<file path="config.mk">
export PLATFORM = asap7
export DESIGN_NAME = mem_bridge_flat
export DESIGN_NICKNAME = d
export VERILOG_FILES = /design/src/rtl/mem_pkg.sv /design/src/rtl/mem_bridge_if.sv /design/src/rtl/mem_align.sv /design/src/rtl/mem_bridge.sv /design/src/flat_wrapper.sv
export SDC_FILE = /design/constraint.sdc
export NUM_CORES = 1
export LEC_CHECK = 0
export BUFFER_PORTS_ARGS = -buffer_cell BUFx2_ASAP7_75t_R
export CORE_MARGIN = 1
export CORE_UTILIZATION = 40
export CORNER = BC
export CTS_BUF_LIST = BUFx2_ASAP7_75t_R BUFx4_ASAP7_75t_R BUFx8_ASAP7_75t_R
export DETAILED_ROUTE_END_ITERATION = 8
export GPL_TIMING_DRIVEN = 0
export PLACE_DENSITY = 0.67
export SYNTH_ARGS = -nofsm -noshare
export SYNTH_HDL_FRONTEND = slang
export SYNTH_SLANG_ARGS = --single-unit
</file>
<file path="constraint.sdc">
# times in ps, capacitances in fF
create_clock -name clk -period 180 [get_ports clk]
set_input_delay 9 -clock clk [delete_from_list [all_inputs] [get_ports clk]]
set_output_delay 9 -clock clk [all_outputs]
set_load 0.5 [all_outputs]
</file>
<file path="src/rtl/mem_pkg.sv">
// Shared types for the core-to-memory bridge: access sizes, FSM states and
// the size-to-byte-count helper.
package mem_pkg;

  typedef enum logic [1:0] {
    SZ_B = 2'd0,
    SZ_H = 2'd1,
    SZ_W = 2'd2,
    SZ_D = 2'd3
  } mem_size_t;

  typedef enum logic [1:0] {
    S_IDLE = 2'd0,
    S_REQ  = 2'd1,
    S_WAIT = 2'd2,
    S_DONE = 2'd3
  } bridge_state_t;

  function automatic int size_bytes(input mem_size_t sz);
    case (sz)
      SZ_B:    return 1;
      SZ_H:    return 2;
      SZ_W:    return 4;
      default: return 8;
    endcase
  endfunction

endpackage

</file>
<file path="src/rtl/mem_bridge_if.sv">
// Variable-latency memory bus: request/grant on the way out, rvalid/rdata
// on the way back.
interface mem_bridge_if #(
  parameter int XLEN  = 32,
  parameter int BUS_W = 32
) ();

  logic                 bus_req;
  logic                 bus_we;
  logic [XLEN-1:0]      bus_addr;
  logic [BUS_W/8-1:0]   bus_be;
  logic [BUS_W-1:0]     bus_wdata;
  logic                 bus_gnt;
  logic                 bus_rvalid;
  logic [BUS_W-1:0]     bus_rdata;

  modport master (
    output bus_req, bus_we, bus_addr, bus_be, bus_wdata,
    input  bus_gnt, bus_rvalid, bus_rdata
  );

  modport slave (
    input  bus_req, bus_we, bus_addr, bus_be, bus_wdata,
    output bus_gnt, bus_rvalid, bus_rdata
  );

endinterface

</file>
<file path="src/rtl/mem_align.sv">
// Byte-lane steering: store byte enables and data shift, and load shift
// with sign/zero extension to the core word width.
module mem_align
  import mem_pkg::*;
#(
  parameter int XLEN  = 32,
  parameter int BUS_W = 32
) (
  input  logic [$clog2(BUS_W/8)-1:0] i_st_lane,
  input  mem_size_t                  i_st_size,
  input  logic [XLEN-1:0]            i_wdata,
  output logic [BUS_W/8-1:0]         o_be,
  output logic [BUS_W-1:0]           o_wdata,
  input  logic [$clog2(BUS_W/8)-1:0] i_ld_lane,
  input  mem_size_t                  i_ld_size,
  input  logic                       i_ld_unsigned,
  input  logic [BUS_W-1:0]           i_rdata,
  output logic [XLEN-1:0]            o_rdata
);

  localparam int BE_W = BUS_W / 8;

  int               w_st_bytes;
  int               w_ld_bytes;
  logic [BUS_W-1:0] w_sh;
  logic             w_sign;

  always_comb begin
    o_be       = '0;
    w_st_bytes = size_bytes(i_st_size);
    for (int i = 0; i < BE_W; i++) begin
      o_be[i] = (i >= int'(i_st_lane)) && (i < int'(i_st_lane) + w_st_bytes);
    end
    o_wdata = BUS_W'(i_wdata) << {i_st_lane, 3'b000};
  end

  // The sign bit is the top bit of the accessed field after shifting it to lane 0.
  always_comb begin
    o_rdata    = '0;
    w_sign     = 1'b0;
    w_ld_bytes = size_bytes(i_ld_size);
    w_sh       = i_rdata >> {i_ld_lane, 3'b000};
    for (int i = 0; i < BUS_W; i++) begin
      if (i == 8 * w_ld_bytes - 1) w_sign = w_sh[i];
    end
    for (int i = 0; i < XLEN; i++) begin
      o_rdata[i] = (i < 8 * w_ld_bytes) ? w_sh[i] : (w_sign & ~i_ld_unsigned);
    end
  end

endmodule

</file>
<file path="src/rtl/mem_bridge.sv">
// Core-to-bus memory bridge: request/grant/response FSM with alignment
// checks, response timeout and registered core/bus outputs.
module mem_bridge
  import mem_pkg::*;
#(
  parameter int XLEN    = 32,
  parameter int BUS_W   = 32,
  parameter int TIMEOUT = 255
) (
  input  logic                clk,
  input  logic                rst,
  input  logic                core_rden,
  input  logic                core_wren,
  input  logic [XLEN-1:0]     core_addr,
  input  mem_size_t           core_size,
  input  logic                core_unsigned,
  input  logic [XLEN-1:0]     core_wdata,
  output logic                core_busy,
  output logic                core_done,
  output logic                core_fault,
  output logic [XLEN-1:0]     core_rdata,
  mem_bridge_if.master        bus
);

  localparam int BE_W   = BUS_W / 8;
  localparam int LANE_W = $clog2(BE_W);
  localparam int CNT_W  = (TIMEOUT > 0) ? $clog2(TIMEOUT + 1) : 1;
  localparam logic [XLEN-1:0] ADDR_MASK = ~XLEN'(BE_W - 1);

  bridge_state_t    r_state, w_next;
  logic [CNT_W-1:0] r_cnt, w_cnt_nx;
  logic             w_fault_nx;

  logic [LANE_W-1:0] r_lane;
  mem_size_t         r_size;
  logic              r_unsigned;

  logic              r_busy, r_done, r_fault;
  logic [XLEN-1:0]   r_rdata;
  logic              r_req, r_we;
  logic [XLEN-1:0]   r_addr;
  logic [BE_W-1:0]   r_be;
  logic [BUS_W-1:0]  r_wdata;

  logic [BE_W-1:0]   w_st_be;
  logic [BUS_W-1:0]  w_st_wdata;
  logic [XLEN-1:0]   w_ld_data;
  logic [2:0]        w_amask;
  logic              w_bad;
  logic              w_tmo;

  mem_align #(.XLEN(XLEN), .BUS_W(BUS_W)) u_align (
    .i_st_lane     (core_addr[LANE_W-1:0]),
    .i_st_size     (core_size),
    .i_wdata       (core_wdata),
    .o_be          (w_st_be),
    .o_wdata       (w_st_wdata),
    .i_ld_lane     (r_lane),
    .i_ld_size     (r_size),
    .i_ld_unsigned (r_unsigned),
    .i_rdata       (bus.bus_rdata),
    .o_rdata       (w_ld_data)
  );

  assign w_amask = 3'(size_bytes(core_size) - 1);
  assign w_bad   = (core_rden & core_wren)
                 | (|(core_addr[2:0] & w_amask))
                 | ((core_size == SZ_D) && (XLEN == 32));
  // Fault once the count would reach TIMEOUT with still no response.
  assign w_tmo   = (TIMEOUT != 0) && (r_cnt == CNT_W'(TIMEOUT - 1));

  always_comb begin
    w_next     = r_state;
    w_cnt_nx   = r_cnt;
    w_fault_nx = 1'b0;
    case (r_state)
      S_IDLE: begin
        if (core_rden | core_wren) begin
          if (w_bad) begin
            w_next     = S_DONE;
            w_fault_nx = 1'b1;
          end else begin
            w_next = S_REQ;
          end
        end
      end
      S_REQ: begin
        if (bus.bus_gnt) begin
          w_next   = S_WAIT;
          w_cnt_nx = '0;
        end
      end
      S_WAIT: begin
        if (bus.bus_rvalid) begin
          w_next = S_DONE;
        end else if (w_tmo) begin
          w_next     = S_DONE;
          w_fault_nx = 1'b1;
          w_cnt_nx   = r_cnt + 1'b1;
        end else begin
          w_cnt_nx = r_cnt + 1'b1;
        end
      end
      default: w_next = S_IDLE;
    endcase
  end

  always_ff @(posedge clk or negedge rst) begin
    if (!rst) begin
      r_state    <= S_IDLE;
      r_cnt      <= '0;
      r_lane     <= '0;
      r_size     <= SZ_B;
      r_unsigned <= 1'b0;
      r_busy     <= 1'b0;
      r_done     <= 1'b0;
      r_fault    <= 1'b0;
      r_rdata    <= '0;
      r_req      <= 1'b0;
      r_we       <= 1'b0;
      r_addr     <= '0;
      r_be       <= '0;
      r_wdata    <= '0;
    end else begin
      r_state <= w_next;
      r_cnt   <= w_cnt_nx;
      r_busy  <= (w_next != S_IDLE);
      r_done  <= (w_next == S_DONE);
      r_fault <= w_fault_nx;
      if (r_state == S_IDLE && w_next == S_REQ) begin
        r_lane     <= core_addr[LANE_W-1:0];
        r_size     <= core_size;
        r_unsigned <= core_unsigned;
        r_req      <= 1'b1;
        r_we       <= core_wren;
        r_addr     <= core_addr & ADDR_MASK;
        r_be       <= w_st_be;
        r_wdata    <= core_wren ? w_st_wdata : '0;
      end
      if (r_state == S_REQ && bus.bus_gnt) begin
        r_req   <= 1'b0;
        r_addr  <= '0;
        r_be    <= '0;
        r_wdata <= '0;
      end
      if (r_state == S_WAIT && bus.bus_rvalid && !r_we) begin
        r_rdata <= w_ld_data;
      end
    end
  end

  assign core_busy     = r_busy;
  assign core_done     = r_done;
  assign core_fault    = r_fault;
  assign core_rdata    = r_rdata;
  assign bus.bus_req   = r_req;
  assign bus.bus_we    = r_we & r_req;
  assign bus.bus_addr  = r_addr;
  assign bus.bus_be    = r_be;
  assign bus.bus_wdata = r_wdata;

endmodule

</file>
<file path="src/flat_wrapper.sv">
// flat-port wrapper written by rule: the top's interface ports become plain ports
module mem_bridge_flat import mem_pkg::*;
#(
  parameter int XLEN    = 32,
  parameter int BUS_W   = 32,
  parameter int TIMEOUT = 255
)
  (clk, rst, core_rden, core_wren, core_addr, core_size, core_unsigned, core_wdata, core_busy, core_done, core_fault, core_rdata, bus_bus_req, bus_bus_we, bus_bus_addr, bus_bus_be, bus_bus_wdata, bus_bus_gnt, bus_bus_rvalid, bus_bus_rdata);
  mem_bridge_if #(.XLEN(XLEN), .BUS_W(BUS_W)) bus_i ();
  input  logic clk;
  input  logic rst;
  input  logic core_rden;
  input  logic core_wren;
  input  logic [XLEN-1:0] core_addr;
  input  mem_size_t core_size;
  input  logic core_unsigned;
  input  logic [XLEN-1:0] core_wdata;
  output logic core_busy;
  output logic core_done;
  output logic core_fault;
  output logic [XLEN-1:0] core_rdata;
  output wire logic [$bits(bus_i.bus_req)-1:0] bus_bus_req;
  output wire logic [$bits(bus_i.bus_we)-1:0] bus_bus_we;
  output wire logic [$bits(bus_i.bus_addr)-1:0] bus_bus_addr;
  output wire logic [$bits(bus_i.bus_be)-1:0] bus_bus_be;
  output wire logic [$bits(bus_i.bus_wdata)-1:0] bus_bus_wdata;
  input wire logic [$bits(bus_i.bus_gnt)-1:0] bus_bus_gnt;
  input wire logic [$bits(bus_i.bus_rvalid)-1:0] bus_bus_rvalid;
  input wire logic [$bits(bus_i.bus_rdata)-1:0] bus_bus_rdata;
  assign bus_bus_req = bus_i.bus_req;
  assign bus_bus_we = bus_i.bus_we;
  assign bus_bus_addr = bus_i.bus_addr;
  assign bus_bus_be = bus_i.bus_be;
  assign bus_bus_wdata = bus_i.bus_wdata;
  assign bus_i.bus_gnt = bus_bus_gnt;
  assign bus_i.bus_rvalid = bus_bus_rvalid;
  assign bus_i.bus_rdata = bus_bus_rdata;
  mem_bridge #(.XLEN(XLEN), .BUS_W(BUS_W), .TIMEOUT(TIMEOUT)) u_core (.clk(clk), .rst(rst), .core_rden(core_rden), .core_wren(core_wren), .core_addr(core_addr), .core_size(core_size), .core_unsigned(core_unsigned), .core_wdata(core_wdata), .core_busy(core_busy), .core_done(core_done), .core_fault(core_fault), .core_rdata(core_rdata), .bus(bus_i));
endmodule
</file>
==> results of run 1 <==
-- layout make-up --
type	instances	area (um2)	area share (%)
inverters	142	6.31	4.23
tie cells	120	5.25	3.51
plain buffers	43	4.83	3.23
well taps	112	3.27	2.19
clock inverters	13	1.59	1.06
multi-input cells	398	41.7	27.9
flip-flops and latches	118	44.7	29.9
repair buffers	486	38.6	25.9
clock buffers	19	3.15	2.11
-- report_power, final --
part	switching (mW)	internal (mW)	leakage, nW	total, mW
combinational	1.32	1.71	64.5	3.03
clock	0.466	0.494	3.60	0.960
sequential	0.245	1.49	13.1	1.74
-- routing by layer --
metal / track usage (%) / routed length, um
M7: 0 / 0
M4: 4.06 / 344
M2: 25.0 / 1010
M6: 0 / 0
M5: 3.57 / 134
M3: 23.3 / 1410
-- critical path: stages, from the launching register on --
cell and delay [ps]:
DFFASRHQNx1_ASAP7_75t_R 46, BUFx3_ASAP7_75t_R 19, NAND2x2_ASAP7_75t_R 7, OA211x2_ASAP7_75t_R 29, OA211x2_ASAP7_75t_R 25, OA31x2_ASAP7_75t_R 27, BUFx6f_ASAP7_75t_R 20, AOI22x1_ASAP7_75t_R 11
-- registers in the layout (all words and copies together), names as in the netlist --
| name | count |
|---|---|
| u_core.bus.bus_addr | 30 |
| u_core.core_fault | 1 |
| u_core.bus.bus_wdata | 32 |
| u_core.r_lane | 2 |
| u_core.core_rdata | 32 |
| u_core.r_cnt | 8 |
| u_core.bus.bus_be | 4 |
| u_core.core_busy | 1 |
| u_core.r_size | 2 |
| u_core.core_done | 1 |
| u_core.r_we | 1 |
| u_core.r_state | 2 |
| u_core.r_unsigned | 1 |
| u_core.bus.bus_req | 1 |
-- path summary, 6_finish.rpt --
check                      slack [ps]                            startpoint  depth (start not counted)                                   end
max                               -22          u_core.r_lane[1]$_DFFE_PN0P_                          7     u_core.core_rdata[24]$_DFFE_PN0P_
min                                 3                        core_wdata[15]                          6  u_core.bus.bus_wdata[15]$_DFFE_PN0P_
max reg2reg                       -22          u_core.r_lane[1]$_DFFE_PN0P_                          7     u_core.core_rdata[24]$_DFFE_PN0P_
min reg2reg                        38  u_core.bus.bus_wdata[11]$_DFFE_PN0P_                          1  u_core.bus.bus_wdata[11]$_DFFE_PN0P_
max in group asynchronous         129                                   rst                          6   u_core.bus.bus_wdata[7]$_DFFE_PN0P_
min in group asynchronous           4                                   rst                          5    u_core.bus.bus_addr[9]$_DFFE_PN0P_
-- synthesized netlist by cell type (all sizes together), types with 15 or more instances --
library cell | number | area share (%)
BUF | 47 | 3.8
AND2 | 40 | 3.7
AO21 | 83 | 7.6
AND3 | 15 | 1.4
NAND2 | 50 | 4.6
AO32 | 16 | 2.0
OAI21 | 22 | 2.7
AOI22 | 24 | 3.7
INV | 142 | 6.6
OA211 | 52 | 6.3
OA21 | 18 | 1.9
OR3 | 26 | 2.4
AO22 | 16 | 2.2
DFFASRHQN | 118 | 47
-- what timing repair did --
| item | CTS | global route |
|---|---|---|
| hold buffers | 208 | 0 |
| setup buffers | 42 | 17 |
| pin swaps | 39 | 26 |
| gates resized for setup | 84 | 25 |
| hold endpoints to repair | 162 | 0 |
| gates cloned | 11 | 3 |
| endpoints found under the setup margin | 109 | 107 |
-- kinds of logic after synthesis --
group,Yosys count
and+or+nand+nor,150
xor gates and xnor gates,2
DFF,118
AOI/OAI and AO/OA,245
buffers and inverters,189
other,2
-- per-stage QoR --
step	instance area, um2	utilization [%]
floorplan	101	-
global placement	120	51.4
detailed placement	120	51.7
CTS	147	63.3
global route	149	64.2
finish	149	64.2
==> qor.txt, run 1 <==
average vias per placed instance -> 6.39
io pins -> 210
number of input and output port buffers inserted -> 207
Crit path arrival time -> 245 ps
fraction of the yosys area taken by sequential cells -> 46.8%
H-tree levels -> 4
kind of end point of the critical path -> register
Leak -> 81.2 nW
count of different cell masters after synthesis -> 33
fraction of layout cells with a size suffix above 1 -> 51.9%
residual DRC count -> 0
share of flip-flops with an asynchronous set or reset -> 100%
setup slack after placement -> -46.0 ps
count of placed standard cells in the final layout, fillers left out -> 1451
Synth Warn # -> 1
number of buffers on the longest clock path -> 2
count of endpoints failing setup in the final report -> 104
pin count of the biggest net entering global routing -> 51
GRT Residual Overflow -> 0
initial detailed-routing violation count -> 184
combinational family with the most area after synthesis -> compound AO/OA/AOI/OAI gates
number of nets still failing antenna checks after routing -> 0
Final min period -> 202 ps
width of the die -> 17.5 um
required time at the worst-slack endpoint -> 222 ps
violations in the final reports -> setup timing
first-pass GRT wire length -> 4.45 mm
Detailed Routing Iterations Pass 1 -> 4
Avg Cell Area, Syn -> 0.135 um2
Startpoint Class -> register
clock latency on the worst-skew pair -> 58 ps
maximum clock rate -> 4940 MHz
vias in the first global route -> 8601
RSZ-0062 raised after global routing -> yes
root buffer cell -> BUFx4_ASAP7_75t_R
Wirelength per Cell -> 2.00 um
synth-to-layout area growth -> 56.3%
overall die area -> 305 um2
xor and xnor fraction of the mapped netlist area -> 0.336%
final count of pins violating max slew -> 0
die outline height -> 17.5 um
adder-cell area share of the yosys netlist -> 0%
Max-Cap Viols -> 0
core area -> 233 um2
final hold violation count -> 0
CTS tree -> done
DP HPWL -> 1.94 mm
post-synthesis sequential element count -> 118
Most used DFF post-synth -> DFFASRHQNx1_ASAP7_75t_R
type of the worst setup path -> reg2reg
via count -> 9274
cell row count -> 56
run status -> finished with violations
final worst-path cycle share -> 112%
total global-route track usage -> 11.4%
simple logic cell fraction of the synthesized area -> 13.9%
Antenna Cells -> 0
worst min-delay path category -> in2reg
pin slew with the least headroom to its limit -> 104 ps
fraction of the mapped netlist area in compound gates -> 28.5%
Routability Congestion -> 0.570
initial core utilization -> 41.1%
number of fillers in the final layout -> 1204
combined area of all synthesized cells -> 95.6 um2
final total negative setup slack -> -1440 ps
number of clock sinks -> 118
peak ir drop on the vdd network -> 12.3 mV
most used cells in the layout excluding fill and tap cells -> 436 x BUFx2_ASAP7_75t_R, 139 x INVx1_ASAP7_75t_R, 118 x DFFASRHQNx1_ASAP7_75t_R, 118 x TIEHIx1_ASAP7_75t_R, 82 x AO21x1_ASAP7_75t_R
post-layout power -> 5.73 mW
min setup slack post-route -> -22.2 ps
most common cell after layout, fill and taps aside -> BUFx2_ASAP7_75t_R
clock slew seen by the registers of the worst setup and hold paths -> 12 ps
total placed cells including tap cells -> 1145
clock buffers created by TritonCTS -> 17
Post-Route Hold Slack -> 2.64 ps
worst clock skew -> 4.20 ps
number of nets in the final layout -> 1431
pwr dens -> 38300 nW/um2
highest fanout seen on the critical path -> 5
Max-slew headroom -> 67.4%
wire length after detailed routing -> 2.91 mm
Gate Count Post-Synth -> 706
No activity file was read; power rests on OpenSTA's default activity.
==> run 2: changes to the inputs <==
--- a/config.mk
+++ b/config.mk
@@ -11,7 +11,6 @@
 export CORNER = BC
 export CTS_BUF_LIST = BUFx2_ASAP7_75t_R BUFx4_ASAP7_75t_R BUFx8_ASAP7_75t_R
 export DETAILED_ROUTE_END_ITERATION = 8
-export GPL_TIMING_DRIVEN = 0
 export PLACE_DENSITY = 0.67
 export SYNTH_ARGS = -nofsm -noshare
 export SYNTH_HDL_FRONTEND = slang
==> qor.txt, run 2 (synthesis gave the netlist of run 1 again) <==
DP HPWL -> 1.92 mm (was 1.94 mm)
clock latency on the worst-skew pair -> 58 ps (about the same)
type of the worst setup path -> reg2reg (unchanged)
fraction of layout cells with a size suffix above 1 -> 51.0% (was 51.9%)
Leak -> 77.6 nW (was 81.2 nW)
Reg area -> 44.7 um2 (unchanged)
Routability Congestion -> 0.555 (was 0.570)
final total negative setup slack -> -232 ps (was -1440 ps)
root buffer cell -> BUFx4_ASAP7_75t_R (unchanged)
final hold violation count -> 0 (unchanged)
Final min period -> 187 ps (was 202 ps)
final core utilization -> 62.6% (was 64.2%)
final count of pins violating max slew -> 0 (unchanged)
initial core utilization -> 41.1% (unchanged)
die outline height -> 17.5 um (unchanged)
number of fillers in the final layout -> 1195 (was 1204)
average vias per placed instance -> 6.40 (was 6.39)
Wirelength per Cell -> 1.96 um (was 2.00 um)
clock buffers created by TritonCTS -> 17 (unchanged)
worst path cell trace -> BUFx3 > AND2x2 > INVx1 > OR3x1 > BUFx6f > AOI22x1 (was BUFx3 > NAND2x2 > OA211x2 > OA211x2 > OA31x2 > BUFx6f > AOI22x1)
overall die area -> 305 um2 (unchanged)
initial detailed-routing violation count -> 164 (was 184)
synth-to-layout area growth -> 52.5% (was 56.3%)
width of the die -> 17.5 um (unchanged)
setup slack after placement -> -8.43 ps (was -46.0 ps)
clock slew seen by the registers of the worst setup and hold paths -> 13 ps (was 12 ps)
worst clock skew -> 4.37 ps (was 4.20 ps)
peak ir drop on the vdd network -> 10.7 mV (was 12.3 mV)
Startpoint Class -> register (unchanged)
Largest delay share family, worst path -> simple AND/OR/NAND/NOR gates (was compound AO/OA/AOI/OAI gates)
total global-route track usage -> 10.9% (was 11.4%)
number of nets still failing antenna checks after routing -> 0 (unchanged)
number of buffers on the longest clock path -> 2 (unchanged)
count of endpoints failing setup in the final report -> 79 (was 104)
Max-slew headroom -> 74.9% (was 67.4%)
H-tree levels -> 4 (unchanged)
crit path max-delay cell type -> DFFASRHQNx1_ASAP7_75t_R (unchanged)
most used cells in the layout excluding fill and tap cells -> 415 x BUFx2_ASAP7_75t_R, 140 x INVx1_ASAP7_75t_R, 118 x DFFASRHQNx1_ASAP7_75t_R, 118 x TIEHIx1_ASAP7_75t_R, 83 x AO21x1_ASAP7_75t_R (was 436 x BUFx2_ASAP7_75t_R, 139 x INVx1_ASAP7_75t_R, 118 x DFFASRHQNx1_ASAP7_75t_R, 118 x TIEHIx1_ASAP7_75t_R, 82 x AO21x1_ASAP7_75t_R)
via count -> 9136 (was 9274)
pin slew with the least headroom to its limit -> 80.3 ps (was 104 ps)
required time at the worst-slack endpoint -> 224 ps (was 222 ps)
Crit path arrival time -> 231 ps (was 245 ps)
vias in the first global route -> 8514 (was 8601)
Largest stage delay, worst path -> 45 ps (was 46 ps)
core area -> 233 um2 (unchanged)
post-layout power -> 5.58 mW (was 5.73 mW)
number of clock sinks -> 118 (unchanged)
area of the multi-input gates -> 41.7 um2 (about the same)
pin count of the biggest net entering global routing -> 44 (was 51)
worst min-delay path category -> in2async (was in2reg)
number of input and output port buffers inserted -> 207 (unchanged)
maximum clock rate -> 5350 MHz (was 4940 MHz)
io pins -> 210 (unchanged)
number of nets in the final layout -> 1408 (was 1431)
highest fanout seen on the critical path -> 14 (was 5)
residual DRC count -> 0 (unchanged)
RSZ-0062 raised after global routing -> yes (unchanged)
GRT Residual Overflow -> 0 (unchanged)
min setup slack post-route -> -6.94 ps (was -22.2 ps)
run status -> finished with violations (unchanged)
Antenna Cells -> 0 (unchanged)
CTS tree -> done (unchanged)
wire length after detailed routing -> 2.80 mm (was 2.91 mm)
most common cell after layout, fill and taps aside -> BUFx2_ASAP7_75t_R (unchanged)
final worst-path cycle share -> 104% (was 112%)
first-pass GRT wire length -> 4.27 mm (was 4.45 mm)
kind of end point of the critical path -> register (unchanged)
pwr dens -> 38300 nW/um2 (about the same)
cell row count -> 56 (unchanged)
Detailed Routing Iterations Pass 1 -> 4 (unchanged)
Max-Cap Viols -> 0 (unchanged)
Critical path buffers and inverters -> 3 (was 2)
violations in the final reports -> setup timing (unchanged)
[run 2: per-layer routing]
| metal | global-route usage (%) | routed length, um | vias to the layer above |
|---|---|---|---|
| M1 | - | - | 3437 |
| M2 | 24.4 | 934 | 4815 |
| M3 | 22.4 | 1380 | 763 |
| M4 | 3.72 | 375 | 121 |
| M5 | 2.66 | 109 | 0 |
| M6 | 0 | 0 | 0 |
| M7 | 0 | 0 | - |
[run 2: worst min-delay path, stage by stage]
cell,delay (ps)
BUFx2_ASAP7_75t_R,10
BUFx2_ASAP7_75t_R,11
BUFx2_ASAP7_75t_R,12
BUFx3_ASAP7_75t_R,16
BUFx6f_ASAP7_75t_R,20
[run 2: stage by stage]
| stage | hold slack, ps | cells | area (um2) |
|---|---|---|---|
| CTS | 0.236 | 1410 | 143 |
| global placement | 18.5 | 1169 | 123 |
| finish | 1.88 | 1427 | 146 |
| global route | 0.485 | 1427 | 146 |
| detailed placement | 18.2 | 1169 | 123 |
| floorplan | -7.90 | 824 | 101 |
[run 2: power breakdown]
group	leakage, nW	internal [mW]	total (mW)	switching [mW]
Combinational	60.7	1.58	2.88	1.29
Clock	3.76	0.548	0.977	0.429
Sequential	13.1	1.49	1.72	0.230
[run 2: final timing paths]
| kind | from | to | slack (ps) | cells past startpoint |
|---|---|---|---|---|
| worst max-delay path | u_core.r_state[0]$_DFF_PN0_ | u_core.core_rdata[22]$_DFFE_PN0P_ | -7 | 6 |
| worst min-delay path | rst | u_core.core_rdata[1]$_DFFE_PN0P_ | 2 | 5 |
| max in group asynchronous | rst | u_core.bus.bus_be[2]$_DFFE_PN0P_ | 141 | 5 |
| min in group clk | core_wdata[9] | u_core.bus.bus_wdata[9]$_DFFE_PN0P_ | 2 | 6 |
| worst max register to register | u_core.r_state[0]$_DFF_PN0_ | u_core.core_rdata[22]$_DFFE_PN0P_ | -7 | 6 |
| worst min register to register | u_core.bus.bus_wdata[9]$_DFFE_PN0P_ | u_core.bus.bus_wdata[9]$_DFFE_PN0P_ | 38 | 1 |
[run 2: what timing repair did]
| action | CTS | global route |
|---|---|---|
| hold buffers | 207 | 0 |
| hold endpoints to repair | 223 | 0 |
| cloned | 2 | 8 |
| setup buffers | 1 | 10 |
| setup endpoints to repair | 80 | 76 |
| pin swaps | 13 | 33 |
| gates resized for setup | 11 | 32 |
[run 2: area by class of cell]
cell class,count,share of cell area (%)
Inverter,142,4.31
Timing Repair Buffer,506,27.5
Clock inverter,10,0.590
Tie cell,120,3.60
Multi-Input combinational cell,398,28.6
Clock buffer,21,2.47
Sequential cell,118,30.7
Tap cell,112,2.24
==> run 3: changes to the inputs <==
--- a/config.mk
+++ b/config.mk
@@ -6,6 +6,7 @@
 export NUM_CORES = 1
 export LEC_CHECK = 0
 export BUFFER_PORTS_ARGS = -buffer_cell BUFx2_ASAP7_75t_R
+export CORE_ASPECT_RATIO = 1.5
 export CORE_MARGIN = 1
 export CORE_UTILIZATION = 40
 export CORNER = BC
==> qor.txt, run 3 (synthesis gave the netlist of run 1 again) <==
run status -> finished with violations (unchanged)
violations in the final reports -> setup timing (unchanged)
worst path cell trace -> BUFx6f > INVx3 > OR4x1 > OA211x2 > OA31x2 > BUFx6f > AOI22x1 (was BUFx3 > AND2x2 > INVx1 > OR3x1 > BUFx6f > AOI22x1)
Max-slew headroom -> 71.5% (was 74.9%)
average vias per placed instance -> 6.22 (was 6.40)
maximum clock rate -> 5130 MHz (was 5350 MHz)
clock buffers created by TritonCTS -> 17 (unchanged)
origin of the critical flop-to-flop path -> u_core.r_lane[1]$_DFFE_PN0P_ (was u_core.r_state[0]$_DFF_PN0_)
initial detailed-routing violation count -> 247 (was 164)
M2 routed wirelength after detailed routing -> 890 um (was 934 um)
clock latency on the worst-skew pair -> 57 ps (was 58 ps)
Post-Route Hold Slack -> 4.21 ps (was 1.88 ps)
Wirelength per Cell -> 1.98 um (was 1.96 um)
pin count of the biggest net entering global routing -> 50 (was 44)
worst min-delay path category -> in2reg (was in2async)
Reg area -> 44.7 um2 (unchanged)
Leak -> 79.3 nW (was 77.6 nW)
count of placed standard cells in the final layout, fillers left out -> 1471 (was 1427)
io pins -> 210 (unchanged)
width of the die -> 14.6 um (was 17.5 um)
number of nets still failing antenna checks after routing -> 0 (unchanged)
most used cells in the layout excluding fill and tap cells -> 425 x BUFx2_ASAP7_75t_R, 138 x INVx1_ASAP7_75t_R, 118 x DFFASRHQNx1_ASAP7_75t_R, 118 x TIEHIx1_ASAP7_75t_R, 82 x AO21x1_ASAP7_75t_R (was 415 x BUFx2_ASAP7_75t_R, 140 x INVx1_ASAP7_75t_R, 118 x DFFASRHQNx1_ASAP7_75t_R, 118 x TIEHIx1_ASAP7_75t_R, 83 x AO21x1_ASAP7_75t_R)
Detailed Routing Iterations Pass 1 -> 4 (unchanged)
crit path max-delay cell type -> DFFASRHQNx1_ASAP7_75t_R (unchanged)
vias in the first global route -> 8840 (was 8514)
sum of M4 wire segment lengths after detailed routing -> 320 um (was 375 um)
overall die area -> 306 um2 (was 305 um2)
length of routed M3 wiring -> 1.57 mm (was 1.38 mm)
timing startpoint of the critical path -> u_core.r_lane[1]$_DFFE_PN0P_ (was u_core.r_state[0]$_DFF_PN0_)
pwr dens -> 38000 nW/um2 (was 38300 nW/um2)
GRT Residual Overflow -> 0 (unchanged)
setup slack after placement -> -10.2 ps (was -8.43 ps)
DP HPWL -> 1.97 mm (was 1.92 mm)
wire length after detailed routing -> 2.91 mm (was 2.80 mm)
type of the worst setup path -> reg2reg (unchanged)
die outline height -> 20.9 um (was 17.5 um)
final count of pins violating max slew -> 0 (unchanged)
synth-to-layout area growth -> 55.4% (was 52.5%)
Crit path arrival time -> 236 ps (was 231 ps)
final hold violation count -> 0 (unchanged)
count of endpoints failing setup in the final report -> 87 (was 79)
root buffer cell -> BUFx4_ASAP7_75t_R (unchanged)
cell row count -> 69 (was 56)
via count -> 9143 (was 9136)
worst clock skew -> 3.21 ps (was 4.37 ps)
Min-Delay Startpoint -> core_unsigned
pin slew with the least headroom to its limit -> 91.4 ps (was 80.3 ps)
cell seen most often among critical-path stages -> BUFx6f_ASAP7_75t_R
H-tree levels -> 4 (unchanged)
residual DRC count -> 0 (unchanged)
Largest stage delay, worst path -> 42 ps (was 45 ps)
total global-route track usage -> 11.5% (was 10.9%)
post-layout power -> 5.64 mW (was 5.58 mW)
highest fanout seen on the critical path -> 8 (was 14)
fraction of layout cells with a size suffix above 1 -> 51.8% (was 51.0%)
total placed cells including tap cells -> 1193 (was 1169)
min setup slack post-route -> -14.8 ps (was -6.94 ps)
initial core utilization -> 40.8% (was 41.1%)
RSZ-0062 raised after global routing -> yes (unchanged)
number of clock sinks -> 118 (unchanged)
number of fillers in the final layout -> 1185 (was 1195)
kind of end point of the critical path -> register (unchanged)
final worst-path cycle share -> 108% (was 104%)
Max-Cap Viols -> 0 (unchanged)
CTS tree -> done (unchanged)
core area -> 234 um2 (was 233 um2)
most common cell after layout, fill and taps aside -> BUFx2_ASAP7_75t_R (unchanged)
first-pass GRT wire length -> 4.44 mm (was 4.27 mm)
peak ir drop on the vdd network -> 10.4 mV (was 10.7 mV)
Critical path buffers and inverters -> 3 (unchanged)
Routability Congestion -> 0.587 (was 0.555)
area of the multi-input gates -> 41.4 um2 (was 41.7 um2)
number of buffers on the longest clock path -> 2 (unchanged)
Final min period -> 195 ps (was 187 ps)
Antenna Cells -> 0 (unchanged)
final core utilization -> 63.4% (was 62.6%)
Largest delay share family, worst path -> compound AO/OA/AOI/OAI gates (was simple AND/OR/NAND/NOR gates)
clock slew seen by the registers of the worst setup and hold paths -> 12 ps (was 13 ps)
required time at the worst-slack endpoint -> 222 ps (was 224 ps)
Startpoint Class -> register (unchanged)
number of input and output port buffers inserted -> 207 (unchanged)
number of nets in the final layout -> 1427 (was 1408)
==> run 3: changes by cell type in the layout (fill, tap and decap cells not counted), moves of 2 or more <==
cell	delta
BUFx2_ASAP7_75t_R	+10
BUFx12f_ASAP7_75t_R	+6
BUFx3_ASAP7_75t_R	+6
AND2x2_ASAP7_75t_R	+4
AND2x4_ASAP7_75t_R	-4
BUFx6f_ASAP7_75t_R	+4
INVx2_ASAP7_75t_R	+4
BUFx8_ASAP7_75t_R	-3
AND3x2_ASAP7_75t_R	-2
INVx1_ASAP7_75t_R	-2
INVx4_ASAP7_75t_R	-2
INVx5_ASAP7_75t_R	-2
==> run 3: final cells by class <==
type / count / area share, %
Timing Repair Buffer: 526 / 28.8
Clock buffer: 21 / 2.22
Sequential cell: 118 / 30.1
Tap cell: 138 / 2.71
Inverter: 142 / 4.25
Clock inverter: 9 / 0.452
Tie cell: 120 / 3.53
Multi-Input combinational cell: 397 / 27.9
==> run 3: per-stage QoR <==
stage / cell area, um2 / setup TNS (ps)
floorplan: 101 / -397
global placement: 123 / -106
detailed placement: 123 / -179
CTS: 146 / -342
global route: 149 / -857
finish: 149 / -593
==> run 3: routing by layer <==
| metal | part of all wire (%) | global-route usage [%] | vias to the layer above |
|---|---|---|---|
| M2 | 31 | 22.0 | 4849 |
| M6 | 0 | 0 | 0 |
| M4 | 11 | 3.78 | 117 |
| M3 | 54 | 26.0 | 704 |
| M7 | 0 | 0 | - |
| M5 | 4.5 | 4.03 | 0 |
| M1 | - | - | 3473 |
==> run 3: power by group <==
| part | leakage (nW) | switching [mW] | internal [mW] |
|---|---|---|---|
| Combinational | 63.0 | 1.34 | 1.70 |
| Clock | 3.25 | 0.397 | 0.486 |
| Sequential | 13.1 | 0.226 | 1.50 |
| Total | 79.3 | 1.96 | 3.68 |
==> run 3: worst paths after layout <==
| path | slack (ps) | depth (start not counted) | to |
|---|---|---|---|
| min reg2reg | 38 | 1 | u_core.bus.bus_wdata[3]$_DFFE_PN0P_ |
| max reg2reg | -15 | 7 | u_core.core_rdata[20]$_DFFE_PN0P_ |
| max | -15 | 7 | u_core.core_rdata[20]$_DFFE_PN0P_ |
| max in group asynchronous | 102 | 7 | u_core.core_rdata[27]$_DFFE_PN0P_ |
| min in group asynchronous | 4 | 5 | u_core.bus.bus_be[1]$_DFFE_PN0P_ |
| min | 4 | 5 | u_core.r_unsigned$_DFFE_PN0P_ |
==> run 3: what timing repair did <==
action	4_1_cts	5_1_grt
gates resized for setup	34	33
hold buffers	215	0
setup buffers	13	11
hold endpoints to repair	219	0
cloned	8	3
pin swaps	21	26
endpoints found under the setup margin	70	101
==> run 3: worst min-delay path: stages <==
cell,delay (ps)
BUFx2_ASAP7_75t_R,11
BUFx2_ASAP7_75t_R,13
BUFx2_ASAP7_75t_R,13
BUFx2_ASAP7_75t_R,12
OA21x2_ASAP7_75t_R,15
